`src/rtl/board_pkg.sv`:
```
// Shared board-level types for button and input conditioning.
// Imported by the debouncer and its wrappers.
package board_pkg;

    typedef enum logic [1:0] {
        S_RELEASED,
        S_PRESS_WAIT,
        S_PRESSED,
        S_RELEASE_WAIT
    } debounce_state_t;

    localparam int DEBOUNCE_SYNC_DEF = 2;

endpackage

```
`src/rtl/btn_debounce_if.sv`:
```
// Button pin, tick enable and debounced outputs of one button.
// master drives the raw inputs; slave is the debouncer.
interface btn_debounce_if;

    logic tickI;
    logic btnI;
    logic btnO;
    logic pressO;
    logic releaseO;
    logic busyO;

    modport master (
        output tickI,
        output btnI,
        input  btnO,
        input  pressO,
        input  releaseO,
        input  busyO
    );

    modport slave (
        input  tickI,
        input  btnI,
        output btnO,
        output pressO,
        output releaseO,
        output busyO
    );

endinterface

```
`src/rtl/sync_ff.sv`:
```
// Generic multi-flop synchroniser with synchronous reset.
// Shared by all asynchronous board inputs.
module sync_ff #(
    parameter int   STAGES  = 2,
    parameter logic RST_VAL = 1'b0
) (
    input  logic clkI,
    input  logic rstI,
    input  logic dI,
    output logic qO
);

    logic [STAGES-1:0] sync_q;
    logic [STAGES-1:0] sync_d;

    // Shift the pin one stage deeper each cycle.
    always_comb begin
        sync_d = {sync_q[STAGES-2:0], dI};
    end

    // Chain flops; reset to the idle pin level.
    always_ff @(posedge clkI) begin
        if (rstI) begin
            sync_q <= {STAGES{RST_VAL}};
        end else begin
            sync_q <= sync_d;
        end
    end

    assign qO = sync_q[STAGES-1];

endmodule

```
`src/rtl/btn_debounce.sv`:
```
// Push-button debouncer qualified by the slow divider tick.
// Emits a clean level plus one-cycle press/release pulses.
module btn_debounce
    import board_pkg::*;
#(
    parameter int STABLE_TICKS = 20,
    parameter int SYNC_STAGES  = DEBOUNCE_SYNC_DEF,
    parameter int ACTIVE_LOW   = 1
) (
    input  logic     clkI,
    input  logic     rstI,
    btn_debounce_if.slave bus
);

    localparam int CNT_W = $clog2(STABLE_TICKS + 1);
    localparam logic PIN_IDLE = (ACTIVE_LOW != 0);
    localparam logic [CNT_W-1:0] CNT_LAST =
        CNT_W'(STABLE_TICKS - 1);

    logic            btn_sync;
    logic            pressed_s;
    logic            tick_q;
    logic            tick_d;
    logic            tick_rise;
    debounce_state_t state_q;
    debounce_state_t state_d;
    logic [CNT_W-1:0] cnt_q;
    logic [CNT_W-1:0] cnt_d;
    logic            btn_q;
    logic            btn_d;
    logic            press_q;
    logic            press_d;
    logic            release_q;
    logic            release_d;
    logic            busy_q;
    logic            busy_d;

    sync_ff #(
        .STAGES  (SYNC_STAGES),
        .RST_VAL (PIN_IDLE)
    ) u_sync (
        .clkI (clkI),
        .rstI (rstI),
        .dI   (bus.btnI),
        .qO   (btn_sync)
    );

    // Idle pin level maps to released whatever the polarity.
    assign pressed_s = btn_sync ^ PIN_IDLE;

    // tickI is only a level; a rise is one clkI cycle wide.
    assign tick_d    = bus.tickI;
    assign tick_rise = bus.tickI & ~tick_q;

    // Tick history; resets high so reset exit is not a tick.
    always_ff @(posedge clkI) begin
        if (rstI) begin
            tick_q <= 1'b1;
        end else begin
            tick_q <= tick_d;
        end
    end

    // Next state, counter and output pulses.
    always_comb begin
        state_d   = state_q;
        cnt_d     = cnt_q;
        btn_d     = btn_q;
        press_d   = 1'b0;
        release_d = 1'b0;
        unique case (state_q)
            S_RELEASED: begin
                if (pressed_s) begin
                    state_d = S_PRESS_WAIT;
                    cnt_d   = '0;
                end
            end
            S_PRESS_WAIT: begin
                if (!pressed_s) begin
                    state_d = S_RELEASED;
                    cnt_d   = '0;
                end else if (tick_rise) begin
                    if (cnt_q == CNT_LAST) begin
                        state_d = S_PRESSED;
                        cnt_d   = '0;
                        btn_d   = 1'b1;
                        press_d = 1'b1;
                    end else begin
                        cnt_d = cnt_q + 1'b1;
                    end
                end
            end
            S_PRESSED: begin
                if (!pressed_s) begin
                    state_d = S_RELEASE_WAIT;
                    cnt_d   = '0;
                end
            end
            S_RELEASE_WAIT: begin
                if (pressed_s) begin
                    state_d = S_PRESSED;
                    cnt_d   = '0;
                end else if (tick_rise) begin
                    if (cnt_q == CNT_LAST) begin
                        state_d   = S_RELEASED;
                        cnt_d     = '0;
                        btn_d     = 1'b0;
                        release_d = 1'b1;
                    end else begin
                        cnt_d = cnt_q + 1'b1;
                    end
                end
            end
        endcase
        busy_d = (state_d == S_PRESS_WAIT) ||
                 (state_d == S_RELEASE_WAIT);
    end

    // State, counter and registered outputs.
    always_ff @(posedge clkI) begin
        if (rstI) begin
            state_q   <= S_RELEASED;
            cnt_q     <= '0;
            btn_q     <= 1'b0;
            press_q   <= 1'b0;
            release_q <= 1'b0;
            busy_q    <= 1'b0;
        end else begin
            state_q   <= state_d;
            cnt_q     <= cnt_d;
            btn_q     <= btn_d;
            press_q   <= press_d;
            release_q <= release_d;
            busy_q    <= busy_d;
        end
    end

    assign bus.btnO     = btn_q;
    assign bus.pressO   = press_q;
    assign bus.releaseO = release_q;
    assign bus.busyO    = busy_q;

endmodule

```
`src/flat_wrapper.sv`:
```
// flat-port wrapper written by rule: the top's interface ports become plain ports
module btn_debounce_flat import board_pkg::*;
#(
    parameter int STABLE_TICKS = 20,
    parameter int SYNC_STAGES  = DEBOUNCE_SYNC_DEF,
    parameter int ACTIVE_LOW   = 1
)
  (clkI, rstI, bus_tickI, bus_btnI, bus_btnO, bus_pressO, bus_releaseO, bus_busyO);
  btn_debounce_if bus_i ();
  input  logic clkI;
  input  logic rstI;
  input wire logic [$bits(bus_i.tickI)-1:0] bus_tickI;
  input wire logic [$bits(bus_i.btnI)-1:0] bus_btnI;
  output wire logic [$bits(bus_i.btnO)-1:0] bus_btnO;
  output wire logic [$bits(bus_i.pressO)-1:0] bus_pressO;
  output wire logic [$bits(bus_i.releaseO)-1:0] bus_releaseO;
  output wire logic [$bits(bus_i.busyO)-1:0] bus_busyO;
  assign bus_i.tickI = bus_tickI;
  assign bus_i.btnI = bus_btnI;
  assign bus_btnO = bus_i.btnO;
  assign bus_pressO = bus_i.pressO;
  assign bus_releaseO = bus_i.releaseO;
  assign bus_busyO = bus_i.busyO;
  btn_debounce #(.STABLE_TICKS(STABLE_TICKS), .SYNC_STAGES(SYNC_STAGES), .ACTIVE_LOW(ACTIVE_LOW)) u_core (.clkI(clkI), .rstI(rstI), .bus(bus_i));
endmodule
```
`config.mk`:
```
export PLATFORM = asap7
export DESIGN_NAME = btn_debounce_flat
export DESIGN_NICKNAME = d
export VERILOG_FILES = /design/src/rtl/board_pkg.sv /design/src/rtl/btn_debounce_if.sv /design/src/rtl/sync_ff.sv /design/src/rtl/btn_debounce.sv /design/src/flat_wrapper.sv
export SDC_FILE = /design/constraint.sdc
export NUM_CORES = 1
export LEC_CHECK = 0
export BUFFER_PORTS_ARGS = -buffer_cell BUFx2_ASAP7_75t_R
export CAP_MARGIN = 5
export CORE_MARGIN = 2.5
export CORE_UTILIZATION = 40
export CORNER = TC
export CTS_CLUSTER_SIZE = 12
export DETAILED_ROUTE_END_ITERATION = 16
export PLACE_DENSITY_LB_ADDON = 0.15
export SYNTH_ARGS = -nofsm -noshare
export SYNTH_HDL_FRONTEND = slang
export SYNTH_SLANG_ARGS = --single-unit
```
`constraint.sdc`:
```
# times in ps, capacitances in fF
create_clock -name clkI -period 631 [get_ports clkI]
set_input_delay 126.2 -clock clkI [delete_from_list [all_inputs] [get_ports clkI]]
set_output_delay 126.2 -clock clkI [all_outputs]
set_load 1 [all_outputs]
```
==> impl_metrics.env, run 1 <==
export IMPL_cp_start_kind="flip-flop"
export IMPL_comb_power_share=0.047
export IMPL_max_freq_mhz=3260
export IMPL_cts_sinks=13
export IMPL_yosys_area_top_type_share=0.419
export IMPL_multi_input_comb_area_um2=4.55
export IMPL_dr_pass1_iters=2
export IMPL_fin_crit_sh=0.485
export IMPL_pwr_share_seq=0.604
export IMPL_final_setup_tns_ps=0
export IMPL_internal_power_mw=0.0317
export IMPL_min_period_ps=306
export IMPL_finalNetCount=84
export IMPL_finalHoldViolCount=0
export IMPL_relSlewSlack=0.725
export IMPL_stdcell_count=111
export IMPL_place_inst=107
export IMPL_critPathMaxFanout=10
export IMPL_ys_flop_type="DFFHQNx1"
export IMPL_power_frac_clock=0.349
export IMPL_seq_area_um2=3.79
export IMPL_grt_overflow=0
export IMPL_cts_setup_buffers=0
export IMPL_cts_tree="built"
export IMPL_first_iter_violations=15
export IMPL_synth_seq_cells=13
export IMPL_netSwitchingPower_mw=0.00944
export IMPL_yosys_area_top_type="DFFHQNx1"
export IMPL_grt_max_degree=11
export IMPL_setup_violations=0
export IMPL_hold_ws_ps=46.1
export IMPL_yosysMostFrequentCell="DFFHQNx1"
export IMPL_wl_per_cell_um=1.29
export IMPL_drive_gt1_frac=0.304
export IMPL_cellLeakagePower_nw=8.65
export IMPL_critPathRequiredTime_ps=505
export IMPL_fill_cells=113
export IMPL_synth_top_cells_by_count="DFFHQNx1, INVx1"
export IMPL_swShare=0.230
export IMPL_via_per_inst=5.10
export IMPL_ir_worst_vdd_v=0.00170
export IMPL_crit_arrival_ps=180
export IMPL_via_count=566
export IMPL_num_rows=16
export IMPL_syn_avg_cell_area_um2=0.128
export IMPL_grt_pass1_wl_um=247
export IMPL_ios=8
export IMPL_syn_inst=71
export IMPL_drv_cap=0
export IMPL_grt_pass1_vias=548
export IMPL_clkTransAtPathRegs_ps=25
export IMPL_rsz0062_at_grt="no"
export IMPL_portBuffers=7
export IMPL_synth_warnings=1
export IMPL_syn2layout_area_growth_pct=16.6
export IMPL_start_util=0.446
export IMPL_synth_nets=75
export IMPL_clkLatencyLatePin_ps=42
export IMPL_die_w_um=9.76
export IMPL_synthTopCellsByArea="DFFHQNx1, INVx1, OA211x2"
export IMPL_antennaDiodeCount=0
export IMPL_critPathKind="reg2out"
export IMPL_cp_end_kind="output pin"
export IMPL_power_density_nw_per_um2=3900
export IMPL_die_h_um=9.76
export IMPL_numCtsBuffers=3
export IMPL_cts_max_path_buffers=2
export IMPL_synth_seq_area_share=0.419
export IMPL_syn_area_um2=9.05
export IMPL_min_path_type="reg2reg"
export IMPL_root_buffer="BUFx2"
export IMPL_dieArea_um2=95.2
export IMPL_fp_coreArea_um2=20.3
export IMPL_grt_use_total=0.0203
export IMPL_worst_pin_slew_ps=88.1
export IMPL_htreeDepth=1
export IMPL_postSynth_asyncResetShare=0
export IMPL_skew_ps=3.75
export IMPL_place_congestion=0.468
export IMPL_hold_buffers=0
export IMPL_drc_errors=0
export IMPL_fin_ws_ps=325
export IMPL_drt_total_wl_um=143
export IMPL_slew_violations=0
export IMPL_synth_cell_types=22
export IMPL_cts_resized=0
export IMPL_dp_slack_ps=324
export IMPL_outcome="completed"
export IMPL_hpwlAfterDp_um=113
export IMPL_ant_nets=0
path summary, 6_finish.rpt:
kind                            slack (ps)               startpoint  cells past startpoint                       to
worst min register to register          46  u_core.u_sync.sync_q[0]                      1  u_core.u_sync.sync_q[1]
worst max-delay path                   325         u_core.bus.busyO                      2                bus_busyO
worst max register to register         397          u_core.cnt_q[1]                      4        u_core.state_q[1]
worst min-delay path                    46  u_core.u_sync.sync_q[0]                      1  u_core.u_sync.sync_q[1]
stage by stage:
stage | util | total power, mW | cell area [µm²]
2_1_floorplan | - | 0.0273 | 9.05
3_3_place_gp | 0.506 | 0.0278 | 10.3
3_5_place_dp | 0.506 | 0.0278 | 10.3
4_1_cts | 0.520 | 0.0414 | 10.6
5_1_grt | 0.520 | 0.0422 | 10.6
6_report | 0.520 | 0.0411 | 10.6
cells by family (layout without fill, tap and decap cells):
family,Yosys count,after routing,share of synthesized area
XOR/XNOR,1,1,0.0177
AND/OR/NAND/NOR,27,27,0.280
AO/OA/AOI/OAI,16,16,0.205
buffers and inverters,14,22,0.0789
flip-flops,13,13,0.419
cells in the final DEF (no fill, tap or decap):
cell type	netlist	final
OA21x2	1	1
NOR2x1	4	4
AO21x1	4	4
AND4x1	1	1
DFFHQNx1	13	13
XOR2x2	1	1
OAI21x1	3	3
OR3x1	4	4
AND3x1	4	4
BUFx2	2	11
OR4x2	1	1
OR5x1	1	1
NOR3x1	1	1
OR2x2	4	4
AOI211x1	2	2
AND5x1	1	1
AOI21x1	2	2
INVx1	11	11
NAND2x1	4	4
AND2x2	2	2
OA211x2	4	4
flip-flops by register name, summed over array words and instances, names as in the netlist:
signal                cells
u_core.bus.pressO         1
u_core.bus.busyO          1
u_core.bus.btnO           1
u_core.cnt_q              5
u_core.tick_q             1
u_core.u_sync.sync_q      2
u_core.state_q            1
u_core.bus.releaseO       1
power groups by stage:
| stage | Clock [mW] | Sequential, mW | Combinational, mW |
|---|---|---|---|
| 2_1_floorplan | 0 | 0.0257 | 0.00166 |
| 3_3_place_gp | 0 | 0.0259 | 0.00196 |
| 5_1_grt | 0.0153 | 0.0248 | 0.00209 |
| 4_1_cts | 0.0145 | 0.0248 | 0.00198 |
| 3_5_place_dp | 0 | 0.0259 | 0.00197 |
| 6_report | 0.0143 | 0.0248 | 0.00195 |
worst max-delay path: stages, from the launching register on:
cell      delay [ps]
DFFHQNx1          91
INVx1             21
BUFx2             25
layout make-up:
type | count | share of cell area
tap | 32 | 0.0884
multi-input combinational | 44 | 0.431
sequential | 13 | 0.359
clock buffer | 4 | 0.0276
timing repair buffer | 7 | 0.0483
inverter | 11 | 0.0456
routing by layer:
metal	track usage	part of all wire	routed length [µm]
M3	0.0317	0.41	58
M2	0.0440	0.46	66
M4	0.0163	0.098	14
M6	0	0	0
M7	0	0	0
M5	0.00884	0.028	4
No activity file was read; power rests on OpenSTA's default activity.
==> inputs of run 2 (changes only) <==
ABC_AREA = 1   (was unset)
clock period = 270 ps   (was 631 ps; I/O delays follow)
==> run 2 against run 1 <==
Sequential power increased by 130%. Largest cell class unchanged. Die area grew 6.5%. Core utilization decreased by 2.7 points. Design area rose by 14%. Wire length decreased by 2.1%. Power is 140% higher. Worst setup slack got worse by 260 ps. Global-route usage fell by 0.14 points. Critical path depth is the same. Combinational power rose to 3.3 times the previous value. Sequential share of layout area fell by 4.4 points. Cell count increased by 12%.
==> impl_metrics.env, run 2 <==
export IMPL_cp_start_kind="flip-flop"
export IMPL_cts_resized=0
export IMPL_synth_comb_area_leader="simple AND/OR/NAND/NOR gates"
export IMPL_fp_coreArea_um2=24.4
export IMPL_setup_violations=0
export IMPL_synth_top_cells_by_count="DFFHQNx1, INVx1, NAND2x1"
export IMPL_yosys_area_top_type_share=0.369
export IMPL_postSynth_asyncResetShare=0
export IMPL_min_period_ps=207
export IMPL_cellLeakagePower_nw=10.3
export IMPL_synth_nets=82
export IMPL_syn2layout_area_growth_pct=17.2
export IMPL_crit_path_top_delay_cell="DFFHQNx1"
export IMPL_cp_end_kind="output pin"
export IMPL_max_freq_mhz=4820
export IMPL_m2_usage=0.0380
export IMPL_synth_simple_area_share=0.373
export IMPL_yosys_area_share_adder=0
export IMPL_portBuffers=7
export IMPL_dieArea_um2=101
export IMPL_cts_max_path_buffers=2
export IMPL_synth_seq_cells=13
export IMPL_dp_slack_ps=71.0
export IMPL_ir_worst_vdd_v=0.00299
export IMPL_swShare=0.241
export IMPL_dr_pass1_iters=2
export IMPL_ys_flop_type="DFFHQNx1"
export IMPL_internal_power_mw=0.0747
export IMPL_numCtsBuffers=3
export IMPL_outcome="completed"
export IMPL_syn_inst=78
export IMPL_power_frac_clock=0.346
export IMPL_grtUsagem3=0.0318
export IMPL_finalHoldViolCount=0
export IMPL_hold_buffers=0
export IMPL_worst_pin_slew_ps=59.0
export IMPL_power_density_nw_per_um2=8180
export IMPL_largest_register="u_core.cnt_q"
export IMPL_first_iter_violations=1
export IMPL_via_count=581
export IMPL_final_common_cell="DFFHQNx1"
export IMPL_grt_use_total=0.0189
export IMPL_critPathKind="reg2out"
export IMPL_cts_tree="built"
export IMPL_critPathMaxFanout=5
export IMPL_fin_ws_ps=62.7
export IMPL_synth_cell_types=23
export IMPL_synth_seq_area_share=0.369
export IMPL_clkLatencyLatePin_ps=43
export IMPL_path_cells="INVx8 -> BUFx2"
export IMPL_root_buffer="BUFx2"
export IMPL_grt_pass1_wl_um=233
export IMPL_grt_overflow=0
export IMPL_place_congestion=0.461
export IMPL_drt_total_wl_um=140
export IMPL_max_stage_delay_ps=72
export IMPL_skew_ps=3.99
export IMPL_grt_busiest_layer="M2"
export IMPL_comb_power_share=0.066
export IMPL_synthTopCellsByArea="DFFHQNx1, NAND2x1, NOR2x2"
export IMPL_final_setup_tns_ps=0
export IMPL_drive_gt1_frac=0.364
export IMPL_die_w_um=10.1
export IMPL_grt_pass1_vias=543
export IMPL_yosysMostFrequentCell="DFFHQNx1"
export IMPL_clkTransAtPathRegs_ps=27
export IMPL_rsz0062_at_grt="no"
export IMPL_die_h_um=10.1
export IMPL_relSlewSlack=0.816
export IMPL_drv_cap=0
export IMPL_synth_compound_area_frac=0.172
export IMPL_slew_violations=0
export IMPL_finalNetCount=93
export IMPL_drc_errors=0
export IMPL_htreeDepth=1
export IMPL_fill_cells=125
export IMPL_reg_top3="u_core.cnt_q x5, u_core.u_sync.sync_q x2"
export IMPL_use_m4=0.0140
export IMPL_min_path_type="in2reg"
export IMPL_crit_arrival_ps=153
export IMPL_netSwitchingPower_mw=0.0237
export IMPL_critPathRequiredTime_ps=216
export IMPL_hpwlAfterDp_um=117
export IMPL_cts_sinks=13
export IMPL_ant_nets=0
export IMPL_fin_util=0.493
export IMPL_antennaDiodeCount=0
export IMPL_ios=8
export IMPL_fin_crit_sh=0.768
export IMPL_largest_reg_flops=5
export IMPL_start_util=0.421
export IMPL_syn_area_um2=10.3
export IMPL_wl_per_cell_um=1.13
export IMPL_grt_max_degree=9
export IMPL_synthXorXnorAreaFrac=0
export IMPL_synth_warnings=1
export IMPL_syn_avg_cell_area_um2=0.132
export IMPL_via_per_inst=4.69
export IMPL_pwr_share_seq=0.588
export IMPL_layout_common_cells="DFFHQNx1, INVx1, BUFx2, NAND2x1, AOI21x1"
export IMPL_yosys_area_top_type="DFFHQNx1"
export IMPL_cts_setup_buffers=0
export IMPL_num_rows=18
run 2: cell count changes after synthesis, sizes merged, moves of 2 or more:
cell    before  now
AOI211       2    0
NAND2        4   11
OA211        4    0
AOI21        2    6
BUF          3    1
NOR2         4    9
INV         11   15
OR3          4    1
NAND3        0    2
run 2: final cells by class:
type	count	area (µm²)	share of cell area
inverter	15	0.802	0.0666
clock buffer	4	0.292	0.0242
multi-input combinational	49	5.60	0.465
timing repair buffer	7	0.510	0.0424
tap	36	1.05	0.0872
sequential	13	3.79	0.315
run 2: final timing paths:
check / start / to / slack [ps] / cells after the start
max reg2reg: u_core.cnt_q[0] / u_core.bus.busyO / 72 / 5
min reg2reg: u_core.u_sync.sync_q[0] / u_core.u_sync.sync_q[1] / 46 / 1
max: u_core.bus.busyO / bus_busyO / 63 / 2
min: rstI / u_core.cnt_q[4] / 29 / 2
run 2: logic make-up (layout without fill, tap and decap cells):
kind of cell,count (synthesis),after routing
compound gates,16,16
buf+inv,16,26
flops,13,13
simple gates,33,33
run 2: critical path: cells and delay by family, from the launching register on:
family | cells | cell delay [ps]
flops | 1 | 72
buf+inv | 2 | 39
run 2: routing by layer:
layer | vias to the layer above | wire length (µm)
M1 | 260 | -
M2 | 302 | 58
M3 | 12 | 65
M4 | 7 | 11
M5 | 0 | 5
M6 | 0 | 0
M7 | - | 0
run 2: power by group through the flow:
stage	clock, mW	combinational (mW)	sequential [mW]
final	0.0341	0.00647	0.0579
after detailed placement	0	0.00653	0.0603
after CTS	0.0348	0.00654	0.0579
after global routing	0.0365	0.00683	0.0579
after floorplan	0	0.00532	0.0602
after global placement	0	0.00656	0.0603
run 2: through the flow:
stage               instances  cell area, µm²  hold WS (ps)  power (mW)
global placement          120            11.8          46.2      0.0668
finish                    124            12.0          29.5      0.0985
detailed placement        120            11.8          46.5      0.0668
floorplan                  78            10.3          45.7      0.0656
global route              124            12.0          28.8       0.101
CTS                       124            12.0          29.2      0.0992
==> inputs of run 3 (changes only) <==
clock period = 170 ps   (was 270 ps; I/O delays follow)
==> run 3 against run 2 <==
The flow now finishes with violations (negative setup slack). Wire length is 10% higher. Power is 62% higher. Sequential share of layout area is 4.3 points lower. Clock power is 57% higher. Critical path type is now reg2reg. Largest cell class unchanged. Largest power group unchanged.
==> impl_metrics.env, run 3 (synthesized netlist as in run 2, its figures left out) <==
export IMPL_outcome="complete, but fails checks"
export IMPL_violations="negative setup slack"
export IMPL_place_inst=135
export IMPL_grt_use_total=0.0214
export IMPL_hold_path_startpoint="bus_btnI"
export IMPL_cpMostUsedCell="NOR2x2"
export IMPL_reg_top3="u_core.cnt_q x5, u_core.u_sync.sync_q x2"
export IMPL_largest_reg_flops=5
export IMPL_finalHoldViolCount=0
export IMPL_stdcell_count=142
export IMPL_crit_buf_inv=2
export IMPL_path_cells="NOR2x2 -> INVx3 -> NOR2x2 -> NAND3x2 -> INVx2 -> AND3x2"
export IMPL_finalNetCount=111
export IMPL_grt_pass1_vias=674
export IMPL_drv_cap=0
export IMPL_startpoint="u_core.cnt_q[1]"
export IMPL_drc_errors=0
export IMPL_drive_gt1_frac=0.481
export IMPL_first_iter_violations=7
export IMPL_cp_start_kind="flip-flop"
export IMPL_critPathKind="reg2reg"
export IMPL_grt_pass1_wl_um=279
export IMPL_hold_buffers=0
export IMPL_placedInstanceArea_um2=13.1
export IMPL_crit_arrival_ps=223
export IMPL_fp_coreArea_um2=24.4
export IMPL_cp_top_family="simple AND/OR/NAND/NOR gates"
export IMPL_finish_instance_area_um2=14.0
export IMPL_layout_common_cells="BUFx3, DFFHQNx1, INVx1, NAND2x1, BUFx2"
export IMPL_fin_ws_ps=-22.9
export IMPL_crit_path_top_delay_cell="DFFHQNx1"
export IMPL_die_h_um=10.1
export IMPL_ios=8
export IMPL_cts_max_path_buffers=2
export IMPL_ir_worst_vdd_v=0.00556
export IMPL_syn2layout_area_growth_pct=35.9
export IMPL_via_count=644
export IMPL_ant_nets=0
export IMPL_htreeDepth=1
export IMPL_max_freq_mhz=5180
export IMPL_dr_pass1_iters=2
export IMPL_num_rows=18
export IMPL_portBuffers=7
export IMPL_cts_tree="built"
export IMPL_hold_ws_ps=11.2
export IMPL_grt_overflow=0
export IMPL_critPathRequiredTime_ps=200
export IMPL_min_period_ps=193
export IMPL_setup_violations=11
export IMPL_place_congestion=0.466
export IMPL_cellLeakagePower_nw=14.3
export IMPL_via_per_inst=4.54
export IMPL_wl_per_cell_um=1.08
export IMPL_final_common_cell="BUFx3"
export IMPL_worst_pin_slew_ps=53.3
export IMPL_clkTransAtPathRegs_ps=26
export IMPL_fin_crit_sh=1.13
export IMPL_grt_max_degree=8
export IMPL_slew_violations=0
export IMPL_r2r_start="u_core.cnt_q[1]"
export IMPL_clkLatencyLatePin_ps=42
export IMPL_min_path_type="in2reg"
export IMPL_numCtsBuffers=3
export IMPL_cts_sinks=13
export IMPL_max_stage_delay_ps=68
export IMPL_critPathMaxFanout=6
export IMPL_die_w_um=10.1
export IMPL_root_buffer="BUFx2"
export IMPL_skew_ps=3.51
export IMPL_dieArea_um2=101
export IMPL_drt_total_wl_um=154
export IMPL_rsz0062_at_grt="yes"
export IMPL_power_mw=0.160
export IMPL_start_util=0.421
export IMPL_largest_register="u_core.cnt_q"
export IMPL_power_density_nw_per_um2=11400
export IMPL_cp_end_kind="flip-flop"
export IMPL_relSlewSlack=0.833
export IMPL_antennaDiodeCount=0
export IMPL_hpwlAfterDp_um=132
-- run 3: final cells by class --
type | count | area (µm²)
Fill cell | 134 | 10.4
Clock buffer | 4 | 0.292
Timing Repair Buffer | 25 | 2.22
Tap cell | 36 | 1.05
Multi-Input combinational cell | 49 | 5.82
Inverter | 15 | 0.802
Sequential cell | 13 | 3.79
-- run 3: path summary, 6_finish.rpt --
kind | to | slack [ps] | depth (start not counted)
max | u_core.bus.releaseO | -23 | 6
min | u_core.u_sync.sync_q[0] | 11 | 2
max reg2reg | u_core.bus.releaseO | -23 | 6
min reg2reg | u_core.u_sync.sync_q[1] | 47 | 1
-- run 3: timing repair --
| action | 4_1_cts | 5_1_grt |
|---|---|---|
| resized for setup | 4 | 1 |
| setup buffers | 2 | 1 |
| pin swaps | 7 | 3 |
| setup endpoints to repair | 11 | 11 |
-- run 3: stage by stage --
stage / TNS, ps / worst slack [ps] / util
global placement: -179 / -21.6 / 0.538
finish: -188 / -22.9 / 0.572
CTS: -196 / -23.3 / 0.563
global route: -264 / -29.8 / 0.572
detailed placement: -212 / -25.0 / 0.538
floorplan: -171 / -19.4 / -
-- run 3: layer usage --
layer  wire length [µm]  share of wire  global-route usage  vias up
M1                    -              -                   -      295
M5                    3          0.019             0.00608        0
M4                   14          0.091              0.0160        7
M2                   60           0.39              0.0414      325
M7                    0              0                   0        -
M6                    0              0                   0        0
M3                   76           0.49              0.0409       17
-- run 3: where the power goes --
group,internal (mW),switching [mW]
sequential,0.0908,0.00105
combinational,0.00680,0.00718
clock,0.0239,0.0298
